$ cat src/rtl/rv_pipe_defs_pkg.sv
// ---------------------------------------------------------------------------
// rv_pipe_defs
// Shared definitions for the RV32 pipeline hazard/forwarding logic.
//   RA_W      : register address width
//   FWD_REG   : EX operand mux select, register file value
//   FWD_WB    : EX operand mux select, value now in WB (older producer)
//   FWD_MEM   : EX operand mux select, ALU result now in MEM (nearest producer)
//   hz_state_t: hazard controller state (RUN / STALL / FLUSH)
// ---------------------------------------------------------------------------
package rv_pipe_defs;

   localparam int RA_W = 5;

   localparam logic [1:0] FWD_REG = 2'b00;
   localparam logic [1:0] FWD_WB  = 2'b01;
   localparam logic [1:0] FWD_MEM = 2'b10;

   typedef enum logic [1:0] {
      ST_RUN   = 2'b00,
      ST_STALL = 2'b01,
      ST_FLUSH = 2'b10
   } hz_state_t;

endpackage

$ cat src/rtl/fwd_sel_cmp.sv
// ---------------------------------------------------------------------------
// fwd_sel_cmp
// Operand forwarding priority compare for one source register. Purely
// combinational; the caller registers the result.
// Ports:
//   rs            in  source register of the instruction in ID
//   ex_v/ex_wr/ex_ld/ex_rd    in  scoreboard entry of the instruction in EX
//   mem_v/mem_wr/mem_rd       in  scoreboard entry of the instruction in MEM
//   sel           out forward select the consumer will need once it is in EX
// ---------------------------------------------------------------------------
module fwd_sel_cmp #(
   parameter int RA_W = rv_pipe_defs::RA_W
) (
   input  logic [RA_W-1:0] rs,
   input  logic            ex_v,
   input  logic            ex_wr,
   input  logic            ex_ld,
   input  logic [RA_W-1:0] ex_rd,
   input  logic            mem_v,
   input  logic            mem_wr,
   input  logic [RA_W-1:0] mem_rd,
   output logic [1:0]      sel
);

   import rv_pipe_defs::*;

   // The EX producer is one stage ahead of the consumer, so it will sit in MEM
   // when the consumer reaches EX; the MEM producer will sit in WB. The nearer
   // producer wins. A load in EX has no data yet, so it is never selected
   // here; the load-use stall delays the consumer until the load is in WB.
   always_comb begin
      sel = FWD_REG;
      if (rs != '0) begin
         if (ex_v && ex_wr && !ex_ld && (ex_rd == rs)) begin
            sel = FWD_MEM;
         end else if (mem_v && mem_wr && (mem_rd == rs)) begin
            sel = FWD_WB;
         end
      end
   end

endmodule

$ cat src/rtl/hazard_forward_unit.sv
// ---------------------------------------------------------------------------
// hazard_forward_unit
// Forwarding select generation plus load-use stall and taken-branch flush
// control for the RV32 pipeline. Tracks EX/MEM destinations itself, loaded
// from ID decode every cycle.
// Ports:
//   clk, rst                  clock, synchronous active-high reset
//   id_valid                  ID holds a real instruction
//   id_rs1, id_rs2, id_rd     ID source / destination registers
//   id_reg_write, id_mem_read ID instruction writes rd / is a load
//   ex_branch_tkn             branch/jump resolved taken in EX this cycle
//   fwd_a_sel, fwd_b_sel      registered operand mux selects for EX
//   stall_if, stall_id        hold PC / hold IF/ID (combinational)
//   flush_id, flush_ex        squash IF/ID / bubble into ID/EX (combinational)
//   stall_cnt, flush_cnt      saturating stall-cycle and flush counters
// ---------------------------------------------------------------------------
module hazard_forward_unit #(
   parameter int RA_W  = rv_pipe_defs::RA_W,
   parameter int CNT_W = 32
) (
   input  logic             clk,
   input  logic             rst,
   input  logic             id_valid,
   input  logic [RA_W-1:0]  id_rs1,
   input  logic [RA_W-1:0]  id_rs2,
   input  logic [RA_W-1:0]  id_rd,
   input  logic             id_reg_write,
   input  logic             id_mem_read,
   input  logic             ex_branch_tkn,
   output logic [1:0]       fwd_a_sel,
   output logic [1:0]       fwd_b_sel,
   output logic             stall_if,
   output logic             stall_id,
   output logic             flush_id,
   output logic             flush_ex,
   output logic [CNT_W-1:0] stall_cnt,
   output logic [CNT_W-1:0] flush_cnt
);

   import rv_pipe_defs::*;

   localparam logic [CNT_W-1:0] CNT_MAX = '1;

   hz_state_t       state;
   hz_state_t       state_nxt;

   // WB results reach operands through the write-first register file, so only
   // the EX and MEM entries ever influence a select and only those are kept.
   logic            ex_v;
   logic            ex_wr;
   logic            ex_ld;
   logic [RA_W-1:0] ex_rd;
   logic            mem_v;
   logic            mem_wr;
   logic [RA_W-1:0] mem_rd;

   logic            id_live;
   logic            lu;
   logic            bubble;
   logic [1:0]      a_sel_nxt;
   logic [1:0]      b_sel_nxt;

   // The instruction in ID during the cycle after a flush is a squashed one.
   assign id_live = id_valid && (state != ST_FLUSH);

   assign lu = id_live && ex_v && ex_ld && ex_wr && (ex_rd != '0) &&
               ((ex_rd == id_rs1) || (ex_rd == id_rs2));

   assign bubble = flush_ex || !id_live;

   // Pipeline controls and next state. A taken branch overrides a load-use
   // stall: the dependent instruction is being squashed anyway.
   always_comb begin
      state_nxt = ST_RUN;
      stall_if  = lu && !ex_branch_tkn;
      stall_id  = lu && !ex_branch_tkn;
      flush_id  = ex_branch_tkn;
      flush_ex  = lu || ex_branch_tkn;
      case (state)
         ST_RUN: begin
            if (ex_branch_tkn)  state_nxt = ST_FLUSH;
            else if (lu)        state_nxt = ST_STALL;
            else                state_nxt = ST_RUN;
         end
         ST_STALL: begin
            state_nxt = ex_branch_tkn ? ST_FLUSH : ST_RUN;
         end
         ST_FLUSH: begin
            state_nxt = ex_branch_tkn ? ST_FLUSH : ST_RUN;
         end
         default: state_nxt = ST_RUN;
      endcase
   end

   // State register.
   always_ff @(posedge clk) begin
      if (rst) state <= ST_RUN;
      else     state <= state_nxt;
   end

   // Destination scoreboard, advancing one stage per cycle. A stall or flush
   // inserts a bubble into EX.
   always_ff @(posedge clk) begin
      if (rst) begin
         ex_v   <= 1'b0;
         ex_wr  <= 1'b0;
         ex_ld  <= 1'b0;
         ex_rd  <= '0;
         mem_v  <= 1'b0;
         mem_wr <= 1'b0;
         mem_rd <= '0;
      end else begin
         ex_v   <= id_live && !flush_ex;
         ex_wr  <= id_reg_write;
         ex_ld  <= id_mem_read;
         ex_rd  <= id_rd;
         mem_v  <= ex_v;
         mem_wr <= ex_wr;
         mem_rd <= ex_rd;
      end
   end

   fwd_sel_cmp #(.RA_W(RA_W)) u_sel_a (
      .rs     (id_rs1),
      .ex_v   (ex_v),
      .ex_wr  (ex_wr),
      .ex_ld  (ex_ld),
      .ex_rd  (ex_rd),
      .mem_v  (mem_v),
      .mem_wr (mem_wr),
      .mem_rd (mem_rd),
      .sel    (a_sel_nxt)
   );

   fwd_sel_cmp #(.RA_W(RA_W)) u_sel_b (
      .rs     (id_rs2),
      .ex_v   (ex_v),
      .ex_wr  (ex_wr),
      .ex_ld  (ex_ld),
      .ex_rd  (ex_rd),
      .mem_v  (mem_v),
      .mem_wr (mem_wr),
      .mem_rd (mem_rd),
      .sel    (b_sel_nxt)
   );

   // Selects travel with the instruction into EX; a bubble carries 00.
   always_ff @(posedge clk) begin
      if (rst || bubble) begin
         fwd_a_sel <= FWD_REG;
         fwd_b_sel <= FWD_REG;
      end else begin
         fwd_a_sel <= a_sel_nxt;
         fwd_b_sel <= b_sel_nxt;
      end
   end

   // Performance counters, saturating at all-ones.
   always_ff @(posedge clk) begin
      if (rst) begin
         stall_cnt <= '0;
         flush_cnt <= '0;
      end else begin
         if (stall_if && (stall_cnt != CNT_MAX))
            stall_cnt <= stall_cnt + 1'b1;
         if (ex_branch_tkn && (flush_cnt != CNT_MAX))
            flush_cnt <= flush_cnt + 1'b1;
      end
   end

endmodule

$ cat config.mk
export PLATFORM = asap7
export DESIGN_NAME = hazard_forward_unit
export DESIGN_NICKNAME = d
export VERILOG_FILES = /design/src/rtl/rv_pipe_defs_pkg.sv /design/src/rtl/fwd_sel_cmp.sv /design/src/rtl/hazard_forward_unit.sv
export SDC_FILE = /design/constraint.sdc
export NUM_CORES = 1
export LEC_CHECK = 0
export BUFFER_PORTS_ARGS = -buffer_cell BUFx2_ASAP7_75t_R
export CAP_MARGIN = 20
export CORE_MARGIN = 1
export CORE_UTILIZATION = 45
export CORNER = BC
export CTS_CLUSTER_SIZE = 28
export DETAILED_ROUTE_END_ITERATION = 10
export GPL_TIMING_DRIVEN = 0
export PLACE_DENSITY = 0.82
export SYNTH_ARGS = -nofsm -noshare
export SYNTH_HDL_FRONTEND = slang
export SYNTH_SLANG_ARGS = --single-unit
$ cat constraint.sdc
# times in ps, capacitances in fF
create_clock -name clk -period 250 [get_ports clk]
set_clock_uncertainty 5 [all_clocks]
set_input_delay 50 -clock clk [delete_from_list [all_inputs] [get_ports clk]]
set_output_delay 50 -clock clk [all_outputs]
set_load 1 [all_outputs]
==> impl_metrics.tcl, run 1 <==
set metrics [dict create \
    ir_drop_uv 4118 \
    cap_violations 0 \
    hold_path.class "in -> reg" \
    pre_cts_slack_ps -30.17 \
    p_seq_share_pct 55.5 \
    pwr-share-comb_pct 9.2 \
    m2_length_um 485 \
    final_util_pct 56.27 \
    cts_root_buf "BUFx4" \
    yosys.area.top_type "DFFHQNx1" \
    syn-cell-area_um2 62.72 \
    via_per_inst 6.477 \
    ys_ff_latch 85 \
    wl_m3_um 609 \
    worst_ep_arrival_time_ps 236 \
    wl_mm 1.259 \
    cts_hold_buf 0 \
    via_count 4508 \
    yosysTopAreaCellShare_pct 39.52 \
    critPathTopFamily "buffers and inverters" \
    hold_viol_final 0 \
    p_int_uw 718.9 \
    grtUsagem2_pct 17.61 \
    numCtsBuffers 9 \
    die-area_um2 190.6 \
    dp.cells 654 \
    grt_pass1_wl_mm 2.000 \
    n_antenna_cell 0 \
    dp_hpwl_um 946.5 \
    ant_nets 0 \
    critical_path_class "reg -> out" \
    nets 626 \
    p_switching_uw 216.8 \
    pwr-share-clk_pct 35.3 \
    synth-async-reset-ratio_pct 0 \
    drc 0 \
    initial_core_util_pct 45.89 \
    clock_latency_ps 49 \
    violations "negative setup slack" \
    tightest_slew_ps 45.18 \
    holdWs_ps 7.182 \
    initialDrtViolationCount 71 \
    synth_area_leaders "DFFHQNx1, XNOR2x2, INVx1, AND3x1, OR3x1" \
    status "complete, but fails checks" \
    syn_nets 497 \
    core_area_um2 136.7 \
    syn_area_per_cell_um2 0.1318 \
    wl_per_cell_um 1.809 \
    dr_wl_m4_um 119 \
    grtUsagem4_pct 2.948 \
    end_kind "output pin" \
    startpoint_type "flop" \
    grt.m3_usage_pct 16.02 \
    gr-max-usage-layer "M2" \
    rows 43 \
    gp_congestion 0.5378 \
    grt_overflow 0 \
    setup_viol 21 \
    drv_slew 0 \
    p_sw_share_pct 23.17 \
    slew-limit-headroom_pct 85.88 \
    cp_slowest_cell "DFFHQNx1" \
    grt_pass1_vias 4442 \
    grt_usage_pct 8.048 \
    period_share_pct 116.3 \
    powerDensity_nw_per_um2 12170 \
    yosys.cell_types.count 32 \
    synth-seq-area-share_pct 39.52 \
    cts_max_level 3 \
    min_period_ps 290.7 \
    io_pins 93 \
    port_buffers 92 \
    drive_gt1_share_pct 44.43 \
    cp_common_cell "BUFx6f" \
    postSynthCellCount 476 \
    max_freq_ghz 3.440 \
    slowest_delay_ps 40 \
    tns_ps -320.8 \
    die_y_um 13.81 \
    die_x_um 13.81 \
    areaGrowthSynthToFinish_pct 22.62 \
    cp_num_buf_inv 5 \
    critPathRequiredTime_ps 195 \
    leakagePower_nw 51.99 \
    grt_max_degree 14 \
    clock_path_buffers 2 \
    timing.final.ws_setup_ps -40.66 \
    drt_first_pass_iters 3 \
    cts_sinks 85 \
    rsz0062_at_grt "yes" \
    cts.clk_slew.worst_paths_ps 18 \
    yosysWarningCount 1 \
    cp_max_fo 4 \
    cts_tree "done" \
    synth_ff_type "DFFHQNx1" \
    finalNonFillerCells 696 \
    worstPathCellList "BUFx6f -> XNOR2x2 -> OR5x1 -> AO221x2 -> BUFx12f -> INVx5 -> BUFx6f -> BUFx6f" \
]
-- repair_timing --
| action | CTS | global route |
|---|---|---|
| setup endpoints to repair | 14 | 28 |
| pin swaps | 8 | 16 |
| cloned | 0 | 0 |
| setup buffers | 17 | 15 |
| gates resized for setup | 20 | 10 |
-- synthesized netlist by cell type, drive strengths merged (6+ instances only) --
| library cell | instances |
|---|---|
| AND2 | 22 |
| AND3 | 35 |
| BUF | 21 |
| DFFHQN | 85 |
| INV | 76 |
| NAND2 | 14 |
| NOR2 | 17 |
| NOR3 | 6 |
| OA211 | 12 |
| OAI21 | 21 |
| OR2 | 17 |
| OR3 | 32 |
| OR4 | 26 |
| OR5 | 15 |
| XNOR2 | 33 |
| XOR2 | 15 |
-- cells by family (layout without fill, tap and decap cells) --
| group | count (synthesis) | in the layout | synth area share, % |
|---|---|---|---|
| AO/OA/AOI/OAI | 55 | 55 | 10.72 |
| buffers and inverters | 97 | 231 | 8.554 |
| AND/OR/NAND/NOR | 191 | 191 | 28.92 |
| XOR/XNOR | 48 | 48 | 12.30 |
| flip-flops | 85 | 85 | 39.52 |
-- layout by cell type (no fill, tap or decap), types with 16 or more instances in the layout --
cell / Yosys / final
AND2x2: 22 / 22
AND3x1: 33 / 33
BUFx2: 14 / 100
BUFx3: 1 / 28
DFFHQNx1: 85 / 83
INVx1: 76 / 75
NOR2x1: 17 / 16
OAI21x1: 21 / 21
OR2x2: 17 / 17
OR3x1: 32 / 32
OR4x1: 25 / 24
XNOR2x2: 32 / 32
-- power groups by stage --
stage               Clock (mW)  Combinational [mW]  Sequential, mW
CTS                      0.333              0.0862           0.519
global placement             0              0.0769           0.538
detailed placement           0              0.0782           0.539
global route             0.350              0.0893           0.519
floorplan                    0              0.0590           0.538
finish                   0.331              0.0859           0.519
-- flip-flops by register name, indices dropped and copies added (netlist names) --
signal / count
mem_v: 1
mem_rd: 5
mem_wr: 1
ex_wr: 1
ex_v: 1
ex_ld: 1
fwd_a_sel: 2
state: 2
flush_cnt: 32
ex_rd: 5
fwd_b_sel: 2
stall_cnt: 32
-- final timing paths --
check                                         start  slack [ps]  cells after the start                    endpoint
worst max-delay path            ex_rd[1]$_SDFF_PP0_         -41                      8                    stall_if
worst max register to register  ex_rd[1]$_SDFF_PP0_         -25                     10  stall_cnt[29]$_SDFFE_PP0P_
worst min-delay path                       id_rd[4]           7                      2         ex_rd[4]$_SDFF_PP0_
worst min register to register  state[1]$_SDFF_PP0_          35                      1         state[0]$_SDFF_PP0_
-- final cells by class --
| type | instances | area, um^2 |
|---|---|---|
| Buffer | 17 | 1.750 |
| Clock buffer | 14 | 1.618 |
| Inverter | 76 | 3.383 |
| Clock inverter | 2 | 0.1458 |
| Multi-Input combinational cell | 294 | 33.01 |
| Sequential cell | 85 | 24.82 |
| Fill cell | 680 | 59.76 |
| Timing Repair Buffer | 122 | 9.681 |
| Tap cell | 86 | 2.508 |
-- stage by stage --
| step | power [mW] | area (um^2) |
|---|---|---|
| floorplan | 0.5970 | 62.72 |
| global placement | 0.6153 | 71.94 |
| detailed placement | 0.6168 | 71.94 |
| CTS | 0.9383 | 75.89 |
| global route | 0.9580 | 76.91 |
| finish | 0.9357 | 76.91 |
-- metal layers --
| metal | up-vias | part of all wire [%] |
|---|---|---|
| M1 | 1852 | - |
| M2 | 2350 | 39 |
| M3 | 244 | 48 |
| M4 | 62 | 9.5 |
| M5 | 0 | 3.5 |
| M6 | 0 | 0 |
| M7 | - | 0 |
(Power assumes the default switching activity.)
==> inputs of run 2 (changes only) <==
--- a/config.mk
+++ b/config.mk
@@ -13,7 +13,9 @@
 export CTS_CLUSTER_SIZE = 28
 export DETAILED_ROUTE_END_ITERATION = 10
 export GPL_TIMING_DRIVEN = 0
-export PLACE_DENSITY = 0.82
+export PLACE_DENSITY = 0.81
 export SYNTH_ARGS = -nofsm -noshare
 export SYNTH_HDL_FRONTEND = slang
+export SYNTH_HIERARCHICAL = 1
+export SYNTH_MINIMUM_KEEP_SIZE = 0
 export SYNTH_SLANG_ARGS = --single-unit
==> run 2 against run 1 <==
The run still ends with negative setup slack unresolved. Maximum frequency grew 1.4%. Flip-flop and latch count did not move. Global-route usage increased by 0.95 points. Final cell count up 13%. First-iteration DRC count increased by 37%. Critical path depth fell by 1. Non-clock buffer count grew 16. Hold slack improved by 0.26 ps. Combinational power rose by 2%. Largest cell class unchanged.
==> impl_metrics.tcl, run 2 <==
set metrics [dict create \
    status "complete, but fails checks" \
    violations "negative setup slack" \
    grt_pass1_vias 5181 \
    crit-reg2reg-launch "stall_cnt[4]$_SDFFE_PP0P_" \
    pwr-share-comb_pct 9.6 \
    grt_max_degree 13 \
    areaGrowthSynthToFinish_pct 25.08 \
    cts_tree "done" \
    core_area_um2 148.9 \
    p_seq_share_pct 57.2 \
    p_sw_share_pct 23.59 \
    min_to "ex_wr$_SDFF_PP0_" \
    timing.final.ws_setup_ps -36.71 \
    wl_per_cell_um 1.966 \
    worstHoldStart "id_reg_write" \
    gp_congestion 0.5568 \
    p_int_uw 696.0 \
    powerDensity_nw_per_um2 10690 \
    via_per_inst 6.820 \
    syn_area_per_cell_um2 0.1243 \
    clock_path_buffers 2 \
    critPathRequiredTime_ps 195 \
    postSynthCellCount 548 \
    slew-limit-headroom_pct 77.57 \
    worst_ep_arrival_time_ps 232 \
    drt_first_pass_iters 4 \
    leakagePower_nw 59.25 \
    yosys.cell_types.count 36 \
    cts_sinks 85 \
    wl_mm 1.543 \
    rr_endpoint "stall_cnt[30]$_SDFFE_PP0P_" \
    layout_commonest_cell "INVx1" \
    yosys.area.top_type "DFFHQNx1" \
    startpoint_type "flop" \
    clock_latency_ps 49 \
    rows 45 \
    design_area_um2 85.22 \
    via_count 5354 \
    synth_comb_area_leader "simple AND/OR/NAND/NOR gates" \
    hold_viol_final 0 \
    finalNonFillerCells 785 \
    initialDrtViolationCount 97 \
    nets 713 \
    io_pins 93 \
    tns_ps -92.64 \
    max_freq_ghz 3.488 \
    cap_violations 0 \
    synth_adder_area_share_pct 0 \
    grt_pass1_wl_mm 2.423 \
    n_antenna_cell 0 \
    ys_ff_latch 85 \
    die_x_um 14.30 \
    critical_path_class "reg -> out" \
    slowest_delay_ps 50 \
    ant_nets 0 \
    port_buffers 91 \
    drc 0 \
    top_regs "flush_cnt (32), stall_cnt (32)" \
    drv_slew 0 \
    end_kind "output pin" \
    synth-async-reset-ratio_pct 0 \
    synth_area_leaders "DFFHQNx1, INVx1, XNOR2x2, OR3x1, AND2x2" \
    pwr-share-clk_pct 33.3 \
    die-area_um2 204.6 \
    min_period_ps 286.7 \
    hold_depth 2 \
    tightest_slew_ps 71.77 \
    cp_max_fo 4 \
    period_share_pct 114.7 \
    cts_max_level 3 \
    numCtsBuffers 9 \
    worstPathCellList "XNOR2x2 -> OR5x1 -> AND2x2 -> OR2x6 -> INVx4 -> BUFx3 -> BUFx3" \
    yosysMostFrequentCell "INVx1" \
    yosysTopAreaCellShare_pct 36.38 \
    synth-seq-area-share_pct 36.38 \
    yosys-top-cells-count "INVx1, DFFHQNx1, OR3x1" \
    synth_ff_type "DFFHQNx1" \
    dp_hpwl_mm 1.129 \
    synth-simple-area-share_pct 29.62 \
    cts.clk_slew.worst_paths_ps 18 \
    grt_overflow 0 \
    initial_core_util_pct 45.75 \
    dp.cells 729 \
    mostFrequentLayoutCells "INVx1, BUFx2, DFFHQNx1, BUFx3, OR3x1" \
    cp_slowest_cell "DFFHQNx2" \
    ir_drop_uv 3286 \
    yosys.area_share.xor_xnor_pct 9.801 \
    yosysWarningCount 34 \
    reg2reg_slack_ps 2 \
    rsz0062_at_grt "yes" \
    hold_path.class "in -> reg" \
    cts_root_buf "BUFx4" \
    p_switching_uw 214.9 \
    cp_common_cell "BUFx3" \
    syn-cell-area_um2 68.13 \
    setup_viol 3 \
    grt_usage_pct 8.994 \
    syn_nets 569 \
    drive_gt1_share_pct 46.76 \
    synth-compound-area-share_pct 14.44 \
    worst-r2r-cell-count 7 \
    die_y_um 14.30 \
    placed_area_um2 77.42 \
]
-- run 2: how the worst max path moves through the flow --
stage	startpoint	to	slack, ps	cells past startpoint
final	ex_rd[4]$_SDFF_PP0_	stall_if	-37	7
after global routing	ex_rd[4]$_SDFF_PP0_	stall_if	-44	7
after global placement	id_rs2[0]	stall_if	-38	9
after detailed placement	id_rs2[0]	stall_if	-38	9
after floorplan	stall_cnt[13]$_SDFFE_PP0P_	stall_cnt[16]$_SDFFE_PP0P_	-3	7
after CTS	ex_rd[4]$_SDFF_PP0_	stall_if	-38	7
-- run 2: cell families (layout without fill, tap and decap cells) --
group           Yosys count  count (layout)
flops                    85              85
buf+inv                 132             279
compound gates           80              80
simple gates            210             210
xor+xnor                 41              41
-- run 2: cell type report --
type,instances,area (um^2)
fill,700,63.71
multi-input combinational,331,38.48
sequential,85,24.99
timing repair buffer,135,10.86
inverter,110,4.870
tap,90,2.624
buffer,20,1.910
clock buffer,13,1.414
clock inverter,1,0.07290
-- run 2: power groups by stage --
| stage | combinational [mW] | clock, mW | sequential (mW) |
|---|---|---|---|
| 2_1_floorplan | 0.0589 | 0 | 0.540 |
| 3_3_place_gp | 0.0781 | 0 | 0.540 |
| 3_5_place_dp | 0.0796 | 0 | 0.541 |
| 4_1_cts | 0.0840 | 0.305 | 0.521 |
| 5_1_grt | 0.0905 | 0.320 | 0.520 |
| 6_report | 0.0874 | 0.303 | 0.521 |
-- run 2: critical path, delay by kind of cell, from the launching register on --
family / cells / cell delay (ps)
simple gates: 3 / 76
buf+inv: 3 / 29
flops: 1 / 50
xor+xnor: 1 / 27
-- run 2: metrics by stage --
stage                     hold WS (ps)  util (%)  setup slack [ps]  power [mW]
after detailed placement         34.29     51.98            -38.26      0.6202
final                            7.439     57.22            -36.71      0.9110
after global placement           33.36     51.98            -37.87      0.6185
after floorplan                  32.24         -            -2.865      0.5985
after CTS                        7.171     54.89            -37.87      0.9099
after global routing             4.471     57.22            -43.54      0.9308
-- run 2: what timing repair did --
item | CTS | global route
gates cloned | 2 | 0
endpoints found under the setup margin | 40 | 38
hold buffers | 0 | 0
gates resized for setup | 21 | 26
pin swaps | 11 | 20
endpoints found under the hold margin | 0 | 0
setup buffers | 26 | 16
-- run 2: routing by layer --
metal  track usage (%)  vias to the layer above  wire length [um]
M5               3.448                        0                64
M3               18.62                      290               773
M1                   -                     2118                 -
M4               2.925                       85               142
M7                   0                        -                 0
M2               18.73                     2861               563
M6                   0                        0                 0
==> inputs of run 3 (changes only) <==
--- a/config.mk
+++ b/config.mk
@@ -14,6 +14,7 @@
 export DETAILED_ROUTE_END_ITERATION = 10
 export GPL_TIMING_DRIVEN = 0
 export PLACE_DENSITY = 0.81
+export SKIP_LAST_GASP = 1
 export SYNTH_ARGS = -nofsm -noshare
 export SYNTH_HDL_FRONTEND = slang
 export SYNTH_HIERARCHICAL = 1
==> run 3 against run 2 <==
The run still ends with negative setup slack unresolved. Die area did not move. Sequential share of layout area did not move. Total power did not move. First-iteration DRC count rose by 1.0%. Clock power barely moved. Final cell count did not move. Count of clock-buffer cells in the layout did not move. Routed wire length did not move. Critical path depth did not move. Utilization did not move. Critical path type unchanged. Critical endpoint unchanged.
==> impl_metrics.tcl, run 3 (same netlist as run 2, synthesis figures left out) <==
set metrics [dict create \
    wl_per_cell_um 1.966 \
    powerDensity_nw_per_um2 10690 \
    grt_usage_pct 8.994 \
    critical_path_class "reg -> out" \
    clock_latency_ps 49 \
    fill_cells 700 \
    drive_gt1_share_pct 46.76 \
    regArea_um2 24.99 \
    design_area_um2 85.22 \
    worst_ep_arrival_time_ps 232 \
    die_y_um 14.30 \
    hold_viol_final 0 \
    ir_drop_uv 3286 \
    cts_sinks 85 \
    via_count 5352 \
    wl_mm 1.543 \
    multi_input_area_um2 38.48 \
    cp_max_fo 4 \
    m2_length_um 563 \
    numCtsBuffers 9 \
    drt_first_pass_iters 4 \
    violations "negative setup slack" \
    areaGrowthSynthToFinish_pct 25.08 \
    cts_root_buf "BUFx4" \
    via_per_inst 6.818 \
    hold_path.class "in -> reg" \
    cts_hold_buf 0 \
    placed_area_um2 77.42 \
    grt_max_degree 13 \
    initial_core_util_pct 45.75 \
    period_share_pct 114.7 \
    dr_wl_m4_um 142 \
    nets 713 \
    dp_hpwl_mm 1.129 \
    status "complete, but fails checks" \
    cts_tree "done" \
    top_regs "flush_cnt (32), stall_cnt (32)" \
    initialDrtViolationCount 98 \
    wl_m3_um 773 \
    die_x_um 14.30 \
    cts_max_level 3 \
    drc 0 \
    critPathRequiredTime_ps 195 \
    tightest_slew_ps 71.77 \
    ant_nets 0 \
    min_period_ps 286.7 \
    power.total_uw 911.0 \
    layout_commonest_cell "INVx1" \
    timing.final.ws_setup_ps -36.71 \
    grt_pass1_wl_mm 2.423 \
    rows 45 \
    gp_congestion 0.5568 \
    rsz0062_at_grt "yes" \
    startpoint_type "flop" \
    slew-limit-headroom_pct 77.57 \
    cap_violations 0 \
    cts.clk_slew.worst_paths_ps 18 \
    port_buffers 91 \
    mostFrequentLayoutCells "INVx1, BUFx2, DFFHQNx1, BUFx3, OR3x1" \
    n_antenna_cell 0 \
    core_area_um2 148.9 \
    end_kind "output pin" \
    io_pins 93 \
    leakagePower_nw 59.25 \
    grt_pass1_vias 5181 \
    clock_path_buffers 2 \
    setup_viol 3 \
    die-area_um2 204.6 \
    max_freq_ghz 3.488 \
    drv_slew 0 \
    grt_overflow 0 \
]
==> run 3: cell counts in the layout (fill, tap and decap cells not counted) <==
Identical to the previous run, type by type.
==> run 3: worst paths after layout <==
kind	slack (ps)	startpoint	to	cells past startpoint
hold / removal	7	id_reg_write	ex_wr$_SDFF_PP0_	2
setup / recovery	-37	ex_rd[4]$_SDFF_PP0_	stall_if	7
hold reg to reg	33	state[1]$_SDFF_PP0_	state[0]$_SDFF_PP0_	1
setup reg to reg	2	stall_cnt[4]$_SDFFE_PP0P_	stall_cnt[30]$_SDFFE_PP0P_	7
==> run 3: cell type report <==
class	instances	share of cell area, %
buffer	20	2.241
tap	90	3.080
sequential	85	29.32
multi-input combinational	331	45.15
clock buffer	13	1.660
inverter	110	5.714
clock inverter	1	0.08554
timing repair buffer	135	12.75
==> run 3: critical path, cell delays in order (launching register included) <==
cell	delay [ps]
DFFHQNx2	50
XNOR2x2	27
OR5x1	37
AND2x2	20
OR2x6	20
INVx4	6
BUFx3	12
BUFx3	11
==> run 3: repair_timing <==
item | in CTS | in global routing
setup buffers | 26 | 16
endpoints found under the setup margin | 40 | 38
gates resized for setup | 21 | 26
pin swaps | 11 | 19
cloned | 2 | 0
==> run 3: report_power, final <==
group	switching, mW	internal [mW]
clock network	0.168	0.135
registers	0.00521	0.515
logic	0.0415	0.0458
==> run 3: metrics by stage <==
stage	util (%)	setup WS (ps)	std cells	hold slack [ps]	TNS, ps
2_1_floorplan	-	-2.865	548	32.24	-9.000
3_3_place_gp	51.98	-37.87	729	33.36	-593.5
3_5_place_dp	51.98	-38.26	729	34.29	-656.1
4_1_cts	54.89	-37.87	769	7.171	-97.35
5_1_grt	57.22	-43.54	785	4.471	-126.1
6_report	57.22	-36.71	785	7.439	-92.64
==> run 3: routing by layer <==
| layer | share of wire [%] | vias up | GRT usage (%) |
|---|---|---|---|
| M6 | 0 | 0 | 0 |
| M7 | 0 | - | 0 |
| M1 | - | 2118 | - |
| M4 | 9.2 | 85 | 2.925 |
| M5 | 4.1 | 0 | 3.448 |
| M3 | 50 | 290 | 18.62 |
| M2 | 36 | 2859 | 18.73 |
